**config.mk**
```make
export PLATFORM = ihp-sg13g2
export DESIGN_NAME = ictlb_fwd_arb
export DESIGN_NICKNAME = d
export VERILOG_FILES = /design/src/rtl/ictlb_fwd_arb.sv
export SDC_FILE = /design/constraint.sdc
export NUM_CORES = 1
export LEC_CHECK = 0
export BUFFER_PORTS_ARGS = -buffer_cell sg13g2_buf_2
export CAP_MARGIN = 30
export CORE_UTILIZATION = 35
export CTS_CLUSTER_DIAMETER = 200
export DETAILED_ROUTE_END_ITERATION = 12
export HOLD_SLACK_MARGIN = 0.15
export PLACE_DENSITY = 0.69
export SLEW_MARGIN = 20
export SYNTH_ARGS = -nofsm -noshare
export SYNTH_HDL_FRONTEND = slang
export SYNTH_SLANG_ARGS = --single-unit
```
**constraint.sdc**
```tcl
create_clock -name clk -period 1.1 [get_ports clk]
set_clock_uncertainty 0.05 [all_clocks]
set_input_delay 0.055 -clock clk [delete_from_list [all_inputs] [get_ports clk]]
set_output_delay 0.055 -clock clk [all_outputs]
set_load 0.01 [all_outputs]
```
**src/rtl/ictlb_fwd_arb.sv**
```systemverilog
// Instruction-side L1 TLB forward-port arbiter: shares one port between core
// fetches and prefetches (core priority, starvation guard) through a 2-entry queue.

package ictlb_fwd_pkg;
  typedef struct packed {
    logic [5:0]  coreid;
    logic [38:0] laddr;
  } I_coretoictlb_pc_type;

  typedef struct packed {
    logic        l2;
    logic [38:0] laddr;
  } I_pfetol1tlb_req_type;

  typedef struct packed {
    logic [5:0]  coreid;
    logic        prefetch;
    logic        l2_prefetch;
    logic [2:0]  fault;
    logic [10:0] hpaddr;
    logic [2:0]  ppaddr;
  } I_l1tlbtol1_fwd_type;
endpackage

module ictlb_fwd_arb
  import ictlb_fwd_pkg::*;
#(
  parameter int STARVE_MAX = 8
) (
  input  logic                 clk,
  input  logic                 reset,
  input  logic                 coretoictlb_pc_valid,
  output logic                 coretoictlb_pc_retry,
  input  I_coretoictlb_pc_type coretoictlb_pc,
  input  logic                 pfetol1tlb_req_valid,
  output logic                 pfetol1tlb_req_retry,
  input  I_pfetol1tlb_req_type pfetol1tlb_req,
  output logic                 l1tlbtol1_fwd_valid,
  input  logic                 l1tlbtol1_fwd_retry,
  output I_l1tlbtol1_fwd_type  l1tlbtol1_fwd
);

  localparam int CW = $clog2(STARVE_MAX + 1);

  typedef enum logic [1:0] {
    EMPTY = 2'd0,
    ONE   = 2'd1,
    FULL  = 2'd2
  } occ_e;

  occ_e                occ;
  logic [CW-1:0]       starve_cnt;
  I_l1tlbtol1_fwd_type mem [2];
  logic                rd_ptr;
  logic                wr_ptr;

  logic                pf_l1;
  logic                pf_l2;
  logic                space;
  logic                starve_hit;
  logic                starve_win;
  logic                core_grant;
  logic                pf_grant;
  logic                enq;
  logic                deq;
  I_l1tlbtol1_fwd_type enq_data;

  // Only laddr[22:12] is meaningful in passthrough mode; the rest is ignored.
  logic unused_laddr;
  assign unused_laddr = ^{coretoictlb_pc.laddr[38:23], coretoictlb_pc.laddr[11:0],
                          pfetol1tlb_req.laddr[38:23], pfetol1tlb_req.laddr[11:0]};

  // Admission looks only at registered occupancy, so fwd_retry never reaches
  // the upstream retries combinationally.
  always_comb begin
    pf_l1      = pfetol1tlb_req_valid & ~pfetol1tlb_req.l2;
    pf_l2      = pfetol1tlb_req_valid & pfetol1tlb_req.l2;
    space      = (occ != FULL);
    starve_hit = (starve_cnt == CW'(STARVE_MAX));
    starve_win = reset & space & pf_l1 & starve_hit;
    core_grant = reset & ~starve_win & space & coretoictlb_pc_valid;
    pf_grant   = starve_win | (reset & ~core_grant & (occ == EMPTY) & pf_l1);
    enq        = core_grant | pf_grant;
    deq        = l1tlbtol1_fwd_valid & ~l1tlbtol1_fwd_retry;
  end

  always_comb begin
    // NOTE: every always_comb output gets a default first so no latch is inferred.
    enq_data        = '0;
    enq_data.fault  = 3'b000;
    if (pf_grant) begin
      enq_data.coreid      = '0;
      enq_data.prefetch    = 1'b1;
      enq_data.l2_prefetch = 1'b1;
      enq_data.hpaddr      = pfetol1tlb_req.laddr[22:12];
      enq_data.ppaddr      = pfetol1tlb_req.laddr[14:12];
    end else begin
      enq_data.coreid      = coretoictlb_pc.coreid;
      enq_data.hpaddr      = coretoictlb_pc.laddr[22:12];
      enq_data.ppaddr      = coretoictlb_pc.laddr[14:12];
    end
  end

  assign coretoictlb_pc_retry = reset & coretoictlb_pc_valid & ~core_grant;
  assign pfetol1tlb_req_retry = reset & pfetol1tlb_req_valid & ~(pf_l2 | pf_grant);
  assign l1tlbtol1_fwd_valid  = (occ != EMPTY);
  assign l1tlbtol1_fwd        = mem[rd_ptr];

  // NOTE: sequential state uses non-blocking assignments only.
  always_ff @(posedge clk or negedge reset) begin
    if (!reset) begin
      occ        <= EMPTY;
      starve_cnt <= '0;
      rd_ptr     <= 1'b0;
      wr_ptr     <= 1'b0;
      // NOTE: queue storage is reset so the head payload reads 0 during reset.
      mem[0]     <= '0;
      mem[1]     <= '0;
    end else begin
      if (enq) begin
        mem[wr_ptr] <= enq_data;
        wr_ptr      <= ~wr_ptr;
      end
      if (deq) begin
        rd_ptr <= ~rd_ptr;
      end

      if (enq && !deq) begin
        occ <= (occ == EMPTY) ? ONE : FULL;
      end else if (!enq && deq) begin
        occ <= (occ == FULL) ? ONE : EMPTY;
      end

      if (!pf_l1 || pf_grant) begin
        starve_cnt <= '0;
      end else if (core_grant && !starve_hit) begin
        starve_cnt <= starve_cnt + CW'(1);
      end
    end
  end

endmodule

```
# After elaboration in Yosys (flattened, before gate mapping)

Index checks and enable logic that the tools add are counted.

$add $sub $neg: 1
Multipliers: 0
Divide/modulo/power cells: 0
$lt $le $gt $ge: 3
Equal/unequal tests: 3
Shift-type cells: 0
Multiplexer cells: 15
Bitwise gates (word level): 28
Reduce and logical (&&, ||, !) cells: 13

Operators by type and width:

| kind                | number |
|---|---|
| $mux 25             | 4 |
| $bwmux 50           | 1 |
| $demux 25 s1        | 1 |
| $and 1x1->1         | 16 |
| $mux 14             | 1 |
| $mux 2              | 4 |
| $mux 4              | 2 |
| $not 1->1           | 7 |
| $mux 6              | 1 |
| $reduce_bool 2->1   | 3 |
| $add 4x1->4 const B | 1 |
| $eq 4x4->1 const B  | 1 |
| $ge 2x2->1 const B  | 2 |
| $logic_and 1x1->1   | 4 |
| $logic_not 1->1     | 4 |
| $not 1->2           | 2 |
| $or 1x1->1          | 3 |
| $eq 2x2->1 const B  | 1 |
| $logic_not 2->1     | 1 |
| $lt 2x1->1 const B  | 1 |
| $ne 2x2->1 const B  | 1 |
| $logic_or 1x1->1    | 1 |
| $mux 1              | 1 |

Register bits: 58
Bits in latches: 0
RAM bits: 0
Memory bits (read-only): 0
Logic and storage cells: 79
Memories: 0

# Logic depth before layout (Yosys ltp)

Gate-level depths: netlist of run 1.

Word-level depth: 18
Depth in mapped cells: 6
Gate-level depth less buffers: 5

# Worst setup path before layout of run 1

No wires, ideal clock.

Path kind: register to register
From: register starve_cnt[1]
To: register mem[29] in the netlist's numbering
Setup time: 0.132 ns
Arrival time: 0.968 ns
Path slack: -0.050 ns
Cell stages (with the launch flop): 7
Period minus slack after synthesis: 1.150 ns
Path through: dfrbpq_1 nand2b_2 or4_2 o21ai_1 and2_2 buf_8 a221oi_1

Word-level cells in the longest chain between the ends: 13
Elaborated cells on any way between the ends: 14

RTL lines:

| element                        | line | source |
|---|---|---|
| start: declaration             | 52   | `logic [CW-1:0] starve_cnt;` |
| start signal: assignment       | 137  | `starve_cnt <= starve_cnt + CW'(1);` |
| $eq 4x4->1 *                   | 79   | `starve_hit = (starve_cnt == CW'(STARVE_MAX));` |
| $and 1x1->1 *                  | 80   | `starve_win = reset & space & pf_l1 & starve_hit;` |
| $not 1->1                      | 81   | `core_grant = reset & ~starve_win & space & coretoictlb_pc_valid;` |
| $and 1x1->1 (3 in a row)       | 81   |  |
| $not 1->1                      | 82   | `pf_grant = starve_win \| (reset & ~core_grant & (occ == EMPTY) & pf_l1);` |
| $and 1x1->1 (3 in a row)       | 82   |  |
| $or 1x1->1                     | 82   |  |
| $mux 14                        | 91   | `if (pf_grant) begin` |
| $bwmux 50                      | 121  | `mem[wr_ptr] <= enq_data;` |
| end signal: indexed assignment | 121  |  |
| end: declaration               | 53   | `I_l1tlbtol1_fwd_type mem [2];` |

Every way passes the cells marked *; elsewhere a longest branch is shown, timed or not.
A chain may end at the register's enable or synchronous reset.

# Final worst setup path of run 1

From: register starve_cnt[1]
To: register mem[36] in the netlist's numbering

The elaborated chain is that of the path after synthesis.

==> summary.md, run 1 <==
| Metric | Value |
|---|---|
| Outcome | finished with violations |
| Failing checks | negative setup slack |
| Initial Utilization | 36.6% |
| Final instance area | 0.00598 mm² |
| Gpl congestion | 0.517 |
| Die height | 145 µm |
| Most common cell after layout, fill and taps aside | buf_2 |
| Ys flop type | dfrbpq_1 |
| Fin. Hold Viols | 0 |
| WL Metal4 | 137 µm |
| Library cells used by synthesis | 29 |
| DRT Metal2 WL | 5.26 mm |
| Ant. Diodes | 0 |
| Slew HR | 91.0% |
| Power per cell area | 1040 mW/mm² |
| Io pins | 118 |
| Fin crit share | 117% |
| GRT Residual Overflow | 0 |
| Yosys reg bits | 44 |
| Syn Inst Count | 270 |
| Sink Count | 44 |
| Worst Path Class, Setup | flop to flop |
| CP max stage cell | dfrbpq_2 |
| Routed WL per cell | 22.3 µm |
| Layout Cells excl Fill | 420 |
| Buf/Inv on CP | 2 |
| Vias per cell | 5.34 |
| Rows | 28 |
| Crit-path max cell delay | 190 ps |
| Least-Margin Pin Slew | 226 ps |
| Maximum VDD drop | 16.3 mV |
| CP Launch Type | flop |
| # setup viols final | 40 |
| Most frequent cells in the layout | buf_2 (69), inv_1 (47), buf_1 (43) |
| Hold Path Class | primary input to flop |
| DR DRC count | 0 |
| Crit path required time | 1130 ps |
| Largest net degree at the start of global routing | 9 |
| CP arrival | 1320 ps |
| First-pass GRT wire length | 14.9 mm |
| Num CTS Buffers | 9 |
| Vias | 2244 |
| Antenna Violating Nets Remaining | 0 |
| Delay-heaviest family, CP | simple AND/OR/NAND/NOR gates |
| Placed insts | 363 |
| Max Clk Rate | 780 MHz |
| Initial drt markers | 185 |
| Worst Setup End Kind | flop |
| Clock buffer depth | 2 |
| Final total power | 6.23 mW |
| Die W | 145 µm |
| Top cell type by total area after synthesis | dfrbpq_1 |
| CP Max Fanout | 8 |
| Ordered list of cells on the worst path | nand2b_2 -> buf_2 -> nor4_2 -> a221oi_1 -> or2_1 -> buf_8 -> a221oi_1 |
| CTS tree | done |
| Final WS setup | -183 ps |
| Top-area cell type share of the netlist area | 50.6% |
| Max-fanout violation count | 0 |
| Root Driver | buf_4 |
| Placement Setup Slack | -174 ps |
| TritonRoute pass-1 iters | 4 |
| Yosys warns | 1 |
| Fin. max-slew vios | 0 |
| Fillers | 680 |
| Clk slew on worst S/H paths | 50 ps |
| RSZ-0062 raised after global routing | true |
| Routed wire length | 9.35 mm |
| N_taps | 0 |
| DR top layer | Metal4 |
| Share of cells above drive strength 1 | 25.5% |
| Seq/Total Area, Yosys | 50.6% |
| PortBufs | 58 |
| GRT Util Overall | 6.13% |
| Final Util | 51.4% |
| Core Box Area | 0.0116 mm² |
| Area post-placement | 0.00505 mm² |
| Nets | 505 |
| Routed wl Metal3 | 3.96 mm |
| Max-cap violations | 0 |
| Vias in the first global route | 2442 |
| Synth area leaders | dfrbpq_1 (51%), a221oi_1 (7.8%), o21ai_1 (7.0%) |
| DP HPWL | 7.23 mm |
| Area grow syn2layout | 40.3% |
| Most frequent CP cell | a221oi_1 |
| Static Leakage | 394 nW |
| Initial antenna violation count | 0 |
| CTS H-tree depth | 3 |
| Post-synthesis cell area | 0.00426 mm² |
| Clock latency on the worst-skew pair | 240 ps |
| Syn_area_per_cell | 15.8 µm² |
| Tmin final | 1280 ps |
| Die area | 0.0211 mm² |
## cells in the mapped netlist (4+ instances only)
library cell	instances
dfrbpq_1	44
mux2_1	7
buf_1	14
xor2_1	4
nand3_1	10
nor2_1	23
nor3_1	12
a221oi_1	23
inv_1	43
o21ai_1	33
a21oi_1	7
nand2_1	22
## final timing paths
| check | from | endpoint | slack (ps) | depth (start not counted) |
|---|---|---|---|---|
| worst min register to register | mem[46] | mem[46] | 240 | 2 |
| worst min-delay path | pfetol1tlb_req_valid | starve_cnt[3] | 180 | 6 |
| max in group asynchronous | reset | mem[36] | 210 | 4 |
| worst max-delay path | starve_cnt[1] | mem[36] | -180 | 7 |
| worst max register to register | starve_cnt[1] | mem[36] | -180 | 7 |
| min in group asynchronous | reset | mem[20] | 190 | 2 |
## worst register-to-register path, stage by stage, from the launching register on
cell	delay (ps)
dfrbpq_2	190
nand2b_2	110
buf_2	80
nor4_2	130
a221oi_1	160
or2_1	160
buf_8	100
a221oi_1	160
## through the flow
step	setup TNS (ps)	hold slack (ps)
after global routing	-9100	204
after global placement	-2430	178
final	-5700	181
after floorplan	-530	102
after CTS	-4280	190
after detailed placement	-3510	182
## area by class of cell
type                       count  area (µm²)  share of cell area (%)
sequential                    44        2160                    36.1
clock buffer                  12         152                    2.55
tie                            3        21.8                   0.364
inverter                      43         234                    3.92
multi-input combinational    160        1650                    27.6
clock inverter                 4        21.8                   0.364
timing repair buffer         154        1730                    29.0
## registers in the layout, indices dropped and copies added, names as in the netlist
signal      count
wr_ptr          1
starve_cnt      4
occ             2
rd_ptr          1
mem            36
## what timing repair did
action	CTS	global route
setup buffers	10	3
gates resized for setup	15	12
pin swaps	20	20
endpoints found under the setup margin	49	57
hold buffers	31	0
endpoints found under the hold margin	41	0
## layer usage
metal | vias to the layer above | global-route usage (%)
Metal2 | 982 | 16.0
Metal3 | 29 | 9.23
Metal4 | 0 | 0.131
Metal5 | - | 0
Metal1 | 1233 | -
## kinds of logic (layout without fill, tap and decap cells)
kind of cell,Yosys count,in the layout,share of synthesized area (%)
other cells,1,3,0.170
buf+inv,65,213,10.9
xor+xnor,6,6,2.04
compound gates,63,63,16.4
flops,44,44,50.6
mux,7,7,2.98
simple gates,84,84,17.0
## where the power goes
group / switching (mW) / internal [mW]
clock network: 0.379 / 0.342
registers: 0.212 / 3.06
logic: 1.12 / 1.12
total: 1.71 / 4.52
Note: power is estimated with default switching activity, not from simulation.
==> run 2, diff against run 1 <==
--- a/config.mk
+++ b/config.mk
@@ -11,7 +11,7 @@
 export CTS_CLUSTER_DIAMETER = 200
 export DETAILED_ROUTE_END_ITERATION = 12
 export HOLD_SLACK_MARGIN = 0.15
-export PLACE_DENSITY = 0.69
+export PLACE_DENSITY = 0.67
 export SLEW_MARGIN = 20
 export SYNTH_ARGS = -nofsm -noshare
 export SYNTH_HDL_FRONTEND = slang
==> constraint.sdc (replaced) <==
create_clock -name clk -period 1.4 [get_ports clk]
set_clock_uncertainty 0.05 [all_clocks]
set_input_delay 0.07 -clock clk [delete_from_list [all_inputs] [get_ports clk]]
set_output_delay 0.07 -clock clk [all_outputs]
set_load 0.01 [all_outputs]
==> summary.md, run 2 (synthesis results as in run 1) <==
| Metric | Value |
|---|---|
| Outcome | complete, no violations |
| Crit path required time | 1280 ps |
| Area post-placement | 0.00486 mm² |
| Die area | 0.0211 mm² |
| Biggest regs | mem x36, starve_cnt x4, occ x2 |
| GRT Residual Overflow | 0 |
| Crit-path max cell delay | 210 ps |
| Clock latency on the worst-skew pair | 230 ps |
| Worst Path Class, Setup | flop to primary output |
| Sink Count | 44 |
| Rows | 28 |
| DP HPWL | 6.70 mm |
| Final WS setup | 32.3 ps |
| Part of the power in registers | 54.2% |
| Clock buffer depth | 2 |
| GRT Util Overall | 6.01% |
| CP arrival | 1250 ps |
| CP max stage cell | or4_2 |
| Fin. Hold Viols | 0 |
| Hold Path Class | primary input to flop |
| Clk slew on worst S/H paths | 50 ps |
| Initial Utilization | 36.6% |
| Antenna Violating Nets Remaining | 0 |
| Max Clk Rate | 731 MHz |
| Clock power frac | 11.2% |
| PortBufs | 58 |
| Sw Share | 27.3% |
| Nets | 487 |
| N_taps | 0 |
| Vias in the first global route | 2291 |
| DR DRC count | 0 |
| Routed wire length | 9.06 mm |
| Most frequent cells in the layout | buf_2 (66), inv_1 (47), dfrbpq_1 (43) |
| Initial antenna violation count | 0 |
| First-pass GRT wire length | 14.3 mm |
| Internal power | 3.42 mW |
| Max-cap violations | 0 |
| CTS tree | done |
| Num CTS Buffers | 9 |
| Max reg flops | 36 |
| Power per cell area | 830 mW/mm² |
| Vias | 2140 |
| Setup_tns | 0 ps |
| Core Box Area | 0.0116 mm² |
| Initial drt markers | 128 |
| Final instance area | 0.00567 mm² |
| Fin crit share | 97.7% |
| CTS H-tree depth | 3 |
| Vias per cell | 5.36 |
| Slew HR | 89.9% |
| Register area | 0.00216 mm² |
| Static Leakage | 405 nW |
| Share of cells above drive strength 1 | 23.6% |
| Io pins | 118 |
| Largest net degree at the start of global routing | 9 |
| Die W | 145 µm |
| Ant. Diodes | 0 |
| Ordered list of cells on the worst path | nand2b_2 -> or4_2 -> o21ai_1 -> buf_2 -> or2_2 -> nor2_2 -> buf_2 |
| Gpl congestion | 0.512 |
| Worst Setup End Kind | primary output |
| Fin. max-slew vios | 0 |
| Tmin final | 1370 ps |
| Least-Margin Pin Slew | 254 ps |
| Fillers | 699 |
| Most frequent CP cell | buf_2 |
| Most common cell after layout, fill and taps aside | buf_2 |
| Routed WL per cell | 22.7 µm |
| Area grow syn2layout | 33.1% |
| Max-fanout violation count | 0 |
| CP Max Fanout | 5 |
| Reg with most FFs | mem |
| # setup viols final | 0 |
| Root Driver | buf_4 |
| TritonRoute pass-1 iters | 4 |
| Maximum VDD drop | 12.0 mV |
| Area occupied by multi-input gates | 0.00165 mm² |
| Switching Power | 1.28 mW |
| Share of total power in combinational logic | 34.6% |
| Placement Setup Slack | 103 ps |
| RSZ-0062 raised after global routing | true |
| Die height | 145 µm |
| CP Launch Type | flop |
## run 2: cell count changes in the layout (fill, tap and decap cells not counted), sizes merged
cell         change
buf             -23
dlygate4sd3      +2
## run 2: what timing repair did
item / 4_1_cts / 5_1_grt
pin swaps: 1 / 5
hold endpoints to repair: 47 / 0
setup buffers: 3 / 7
endpoints found under the setup margin: 1 / 27
resized for setup: 0 / 14
hold buffers: 33 / 0
## run 2: per-layer routing
metal / share of wire [%] / wire length (µm) / up-vias / track usage (%)
Metal4: 2.6 / 239 / 0 / 0.0872
Metal5: 0 / 0 / - / 0
Metal2: 55 / 5000 / 898 / 15.6
Metal1: - / - / 1194 / -
Metal3: 42 / 3820 / 48 / 9.18
## run 2: worst paths after layout
kind / startpoint / depth (start not counted) / end / slack, ps
min: pfetol1tlb_req_valid / 6 / mem[18] / 190
min reg2reg: mem[18] / 2 / mem[18] / 240
max in group asynchronous: reset / 4 / mem[6] / 490
min in group asynchronous: reset / 2 / mem[20] / 200
max: starve_cnt[1] / 7 / pfetol1tlb_req_retry / 30
max reg2reg: starve_cnt[1] / 7 / mem[33] / 70
## run 2: worst max-delay path: cells and delay by family (launching register included)
| kind | cells | cell delay, ps |
|---|---|---|
| AOI/OAI and AO/OA | 1 | 150 |
| buffers and inverters | 2 | 200 |
| DFF | 1 | 200 |
| and+or+nand+nor | 4 | 460 |
## run 2: power groups by stage
stage	clock network, mW	logic, mW	registers [mW]
after global routing	0.594	1.83	2.59
after CTS	0.542	1.63	2.55
after detailed placement	0	1.56	2.57
final	0.527	1.63	2.55
after global placement	0	1.55	2.56
after floorplan	0	1.01	2.52
## run 2: layout make-up
cell class                      instances  area share, %
Timing Repair Buffer                  136           25.6
Inverter                               43           4.13
Clock buffer                            9           2.30
Tie cell                                3          0.384
Sequential cell                        44           38.0
Clock inverter                          4          0.384
Multi-Input combinational cell        160           29.2
## run 2: stage by stage
stage	total power [mW]	hold WS (ps)	instances	util, %
final	4.71	190	399	48.7
after global routing	5.02	195	399	48.7
after CTS	4.73	172	392	47.9
after detailed placement	4.14	197	343	41.7
after global placement	4.11	194	343	41.7
after floorplan	3.54	117	272	-
==> run 3, diff against run 2 <==
--- a/config.mk
+++ b/config.mk
@@ -5,13 +5,13 @@
 export SDC_FILE = /design/constraint.sdc
 export NUM_CORES = 1
 export LEC_CHECK = 0
-export BUFFER_PORTS_ARGS = -buffer_cell sg13g2_buf_2
 export CAP_MARGIN = 30
 export CORE_UTILIZATION = 35
 export CTS_CLUSTER_DIAMETER = 200
 export DETAILED_ROUTE_END_ITERATION = 12
+export DONT_BUFFER_PORTS = 1
 export HOLD_SLACK_MARGIN = 0.15
-export PLACE_DENSITY = 0.67
+export PLACE_DENSITY = 0.55
 export SLEW_MARGIN = 20
 export SYNTH_ARGS = -nofsm -noshare
 export SYNTH_HDL_FRONTEND = slang
==> summary.md, run 3 (synthesis results as in run 1) <==
| Metric | Value |
|---|---|
| Most frequent cells in the layout | inv_1 (47), dfrbpq_1 (43), dlygate4sd3_1 (36) |
| Initial drt markers | 174 |
| Core Box Area | 0.0116 mm² |
| Static Leakage | 430 nW |
| Fin crit share | 98.4% |
| Most common cell after layout, fill and taps aside | inv_1 |
| Ordered list of cells on the worst path | dlygate4sd3_1 -> nand2b_2 -> or4_2 -> buf_1 -> a21oi_1 -> dlygate4sd3_1 -> a21oi_1 -> o21ai_1 |
| Die area | 0.0211 mm² |
| Max-cap violations | 0 |
| Least-Margin Pin Slew | 309 ps |
| Hold_ws | 150 ps |
| Vias per cell | 6.06 |
| DP HPWL | 6.22 mm |
| Global routing Metal4 resource utilization | 0% |
| PortBufs | 0 |
| Routing usage on Metal2 | 16.6% |
| TritonRoute pass-1 iters | 4 |
| CP Max Fanout | 4 |
| Gr busiest metal | Metal2 |
| Worst Path Class, Setup | primary input to flop |
| Gpl congestion | 0.485 |
| Routed wire length | 8.93 mm |
| CTS tree | done |
| Initial antenna violation count | 0 |
| Fin. Hold Viols | 0 |
| Vias in the first global route | 2029 |
| Power per cell area | 856 mW/mm² |
| Max-fanout violation count | 1 |
| Outcome | finished with violations |
| Crit path required time | 1460 ps |
| Root Driver | buf_4 |
| Final total power | 4.46 mW |
| First-pass GRT wire length | 14.1 mm |
| Antenna Violating Nets Remaining | 0 |
| DR DRC count | 0 |
| CTS H-tree depth | 3 |
| Slew HR | 87.7% |
| Tmin final | 1380 ps |
| Reg with most FFs | mem |
| Ant. Diodes | 0 |
| Final Util | 44.7% |
| Metal3 usage | 8.58% |
| Hold Path Class | primary input to flop |
| Maximum VDD drop | 7.02 mV |
| Fillers | 708 |
| Fin. max-slew vios | 0 |
| Largest net degree at the start of global routing | 52 |
| Die height | 145 µm |
| Max Clk Rate | 726 MHz |
| Biggest regs | mem x36, starve_cnt x4, occ x2 |
| Routed WL per cell | 26.7 µm |
| # setup viols final | 0 |
| Clk slew on worst S/H paths | 50 ps |
| CP Launch Type | primary input |
| CP arrival | 1440 ps |
| Vias | 2023 |
| Clock latency on the worst-skew pair | 240 ps |
| N_taps | 0 |
| Rows | 28 |
| Nets | 422 |
| CP max stage cell | dlygate4sd3_1 |
| Initial Utilization | 36.6% |
| GRT Residual Overflow | 0 |
| GRT Util Overall | 6.04% |
| Max reg flops | 36 |
| Io pins | 118 |
| Worst Setup End Kind | flop |
| Crit-path max cell delay | 390 ps |
| Share of cells above drive strength 1 | 9.88% |
| Area grow syn2layout | 22.2% |
| Sink Count | 44 |
| Failing checks | max-fanout violations |
| Die W | 145 µm |
| Clock buffer depth | 2 |
| Num CTS Buffers | 9 |
-- run 3: cell count changes in the layout (fill, tap and decap cells not counted), moves of 2 or more --
| cell | previous run | this run |
|---|---|---|
| buf_4 | 13 | 10 |
| nand2_1 | 20 | 22 |
| buf_2 | 66 | 5 |
| dlygate4sd3_1 | 33 | 36 |
| buf_8 | 1 | 5 |
| buf_1 | 32 | 21 |
| nand2_2 | 2 | 0 |
| dlygate4sd2_1 | 0 | 2 |
-- run 3: layout make-up --
class	instances	area, µm²	share of cell area [%]
Clock buffer	9	131	2.51
Clock inverter	4	21.8	0.418
Inverter	43	234	4.50
Multi-Input combinational cell	160	1650	31.6
Sequential cell	44	2160	41.4
Tie cell	3	21.8	0.418
Timing Repair Buffer	71	992	19.1
-- run 3: final timing paths --
check | start | end | slack, ps | cells past startpoint
worst max-delay path | pfetol1tlb_req_valid | occ[1] | 20 | 8
worst min-delay path | reset | mem[8] | 150 | 4
worst max register to register | starve_cnt[1] | occ[1] | 40 | 7
worst min register to register | mem[43] | mem[43] | 250 | 2
max in group asynchronous | reset | mem[48] | 790 | 2
min in group asynchronous | reset | starve_cnt[3] | 480 | 2
-- run 3: timing repair --
item	4_1_cts	5_1_grt
setup buffers	0	6
hold buffers	37	2
gates resized for setup	0	10
hold endpoints to repair	87	44
endpoints found under the setup margin	0	15
-- run 3: per-layer routing --
metal	wire, µm	vias to the layer above	part of all wire [%]
Metal5	0	-	0
Metal4	353	0	4.0
Metal3	3720	62	42
Metal2	4860	899	54
Metal1	-	1062	-
-- run 3: where the power goes --
| group | switching, mW | internal, mW |
|---|---|---|
| logic | 0.769 | 0.576 |
| registers | 0.173 | 2.40 |
| clock network | 0.291 | 0.245 |
| total | 1.23 | 3.22 |
-- run 3: worst max-delay path: cells and delay by family --
kind | cells | cell delay [ps]
buf+inv | 3 | 870
simple gates | 2 | 320
compound gates | 3 | 180
-- run 3: stage by stage --
| step | worst slack, ps | TNS (ps) | cell area [µm²] | std cells |
|---|---|---|---|---|
| 2_1_floorplan | 250 | 0 | 4270 | 272 |
| 3_3_place_gp | 87.5 | 0 | 4320 | 276 |
| 3_5_place_dp | 76.6 | 0 | 4320 | 276 |
| 4_1_cts | 22.0 | 0 | 5080 | 326 |
| 5_1_grt | -20.7 | -23.6 | 5210 | 334 |
| 6_report | 22.4 | 0 | 5210 | 334 |
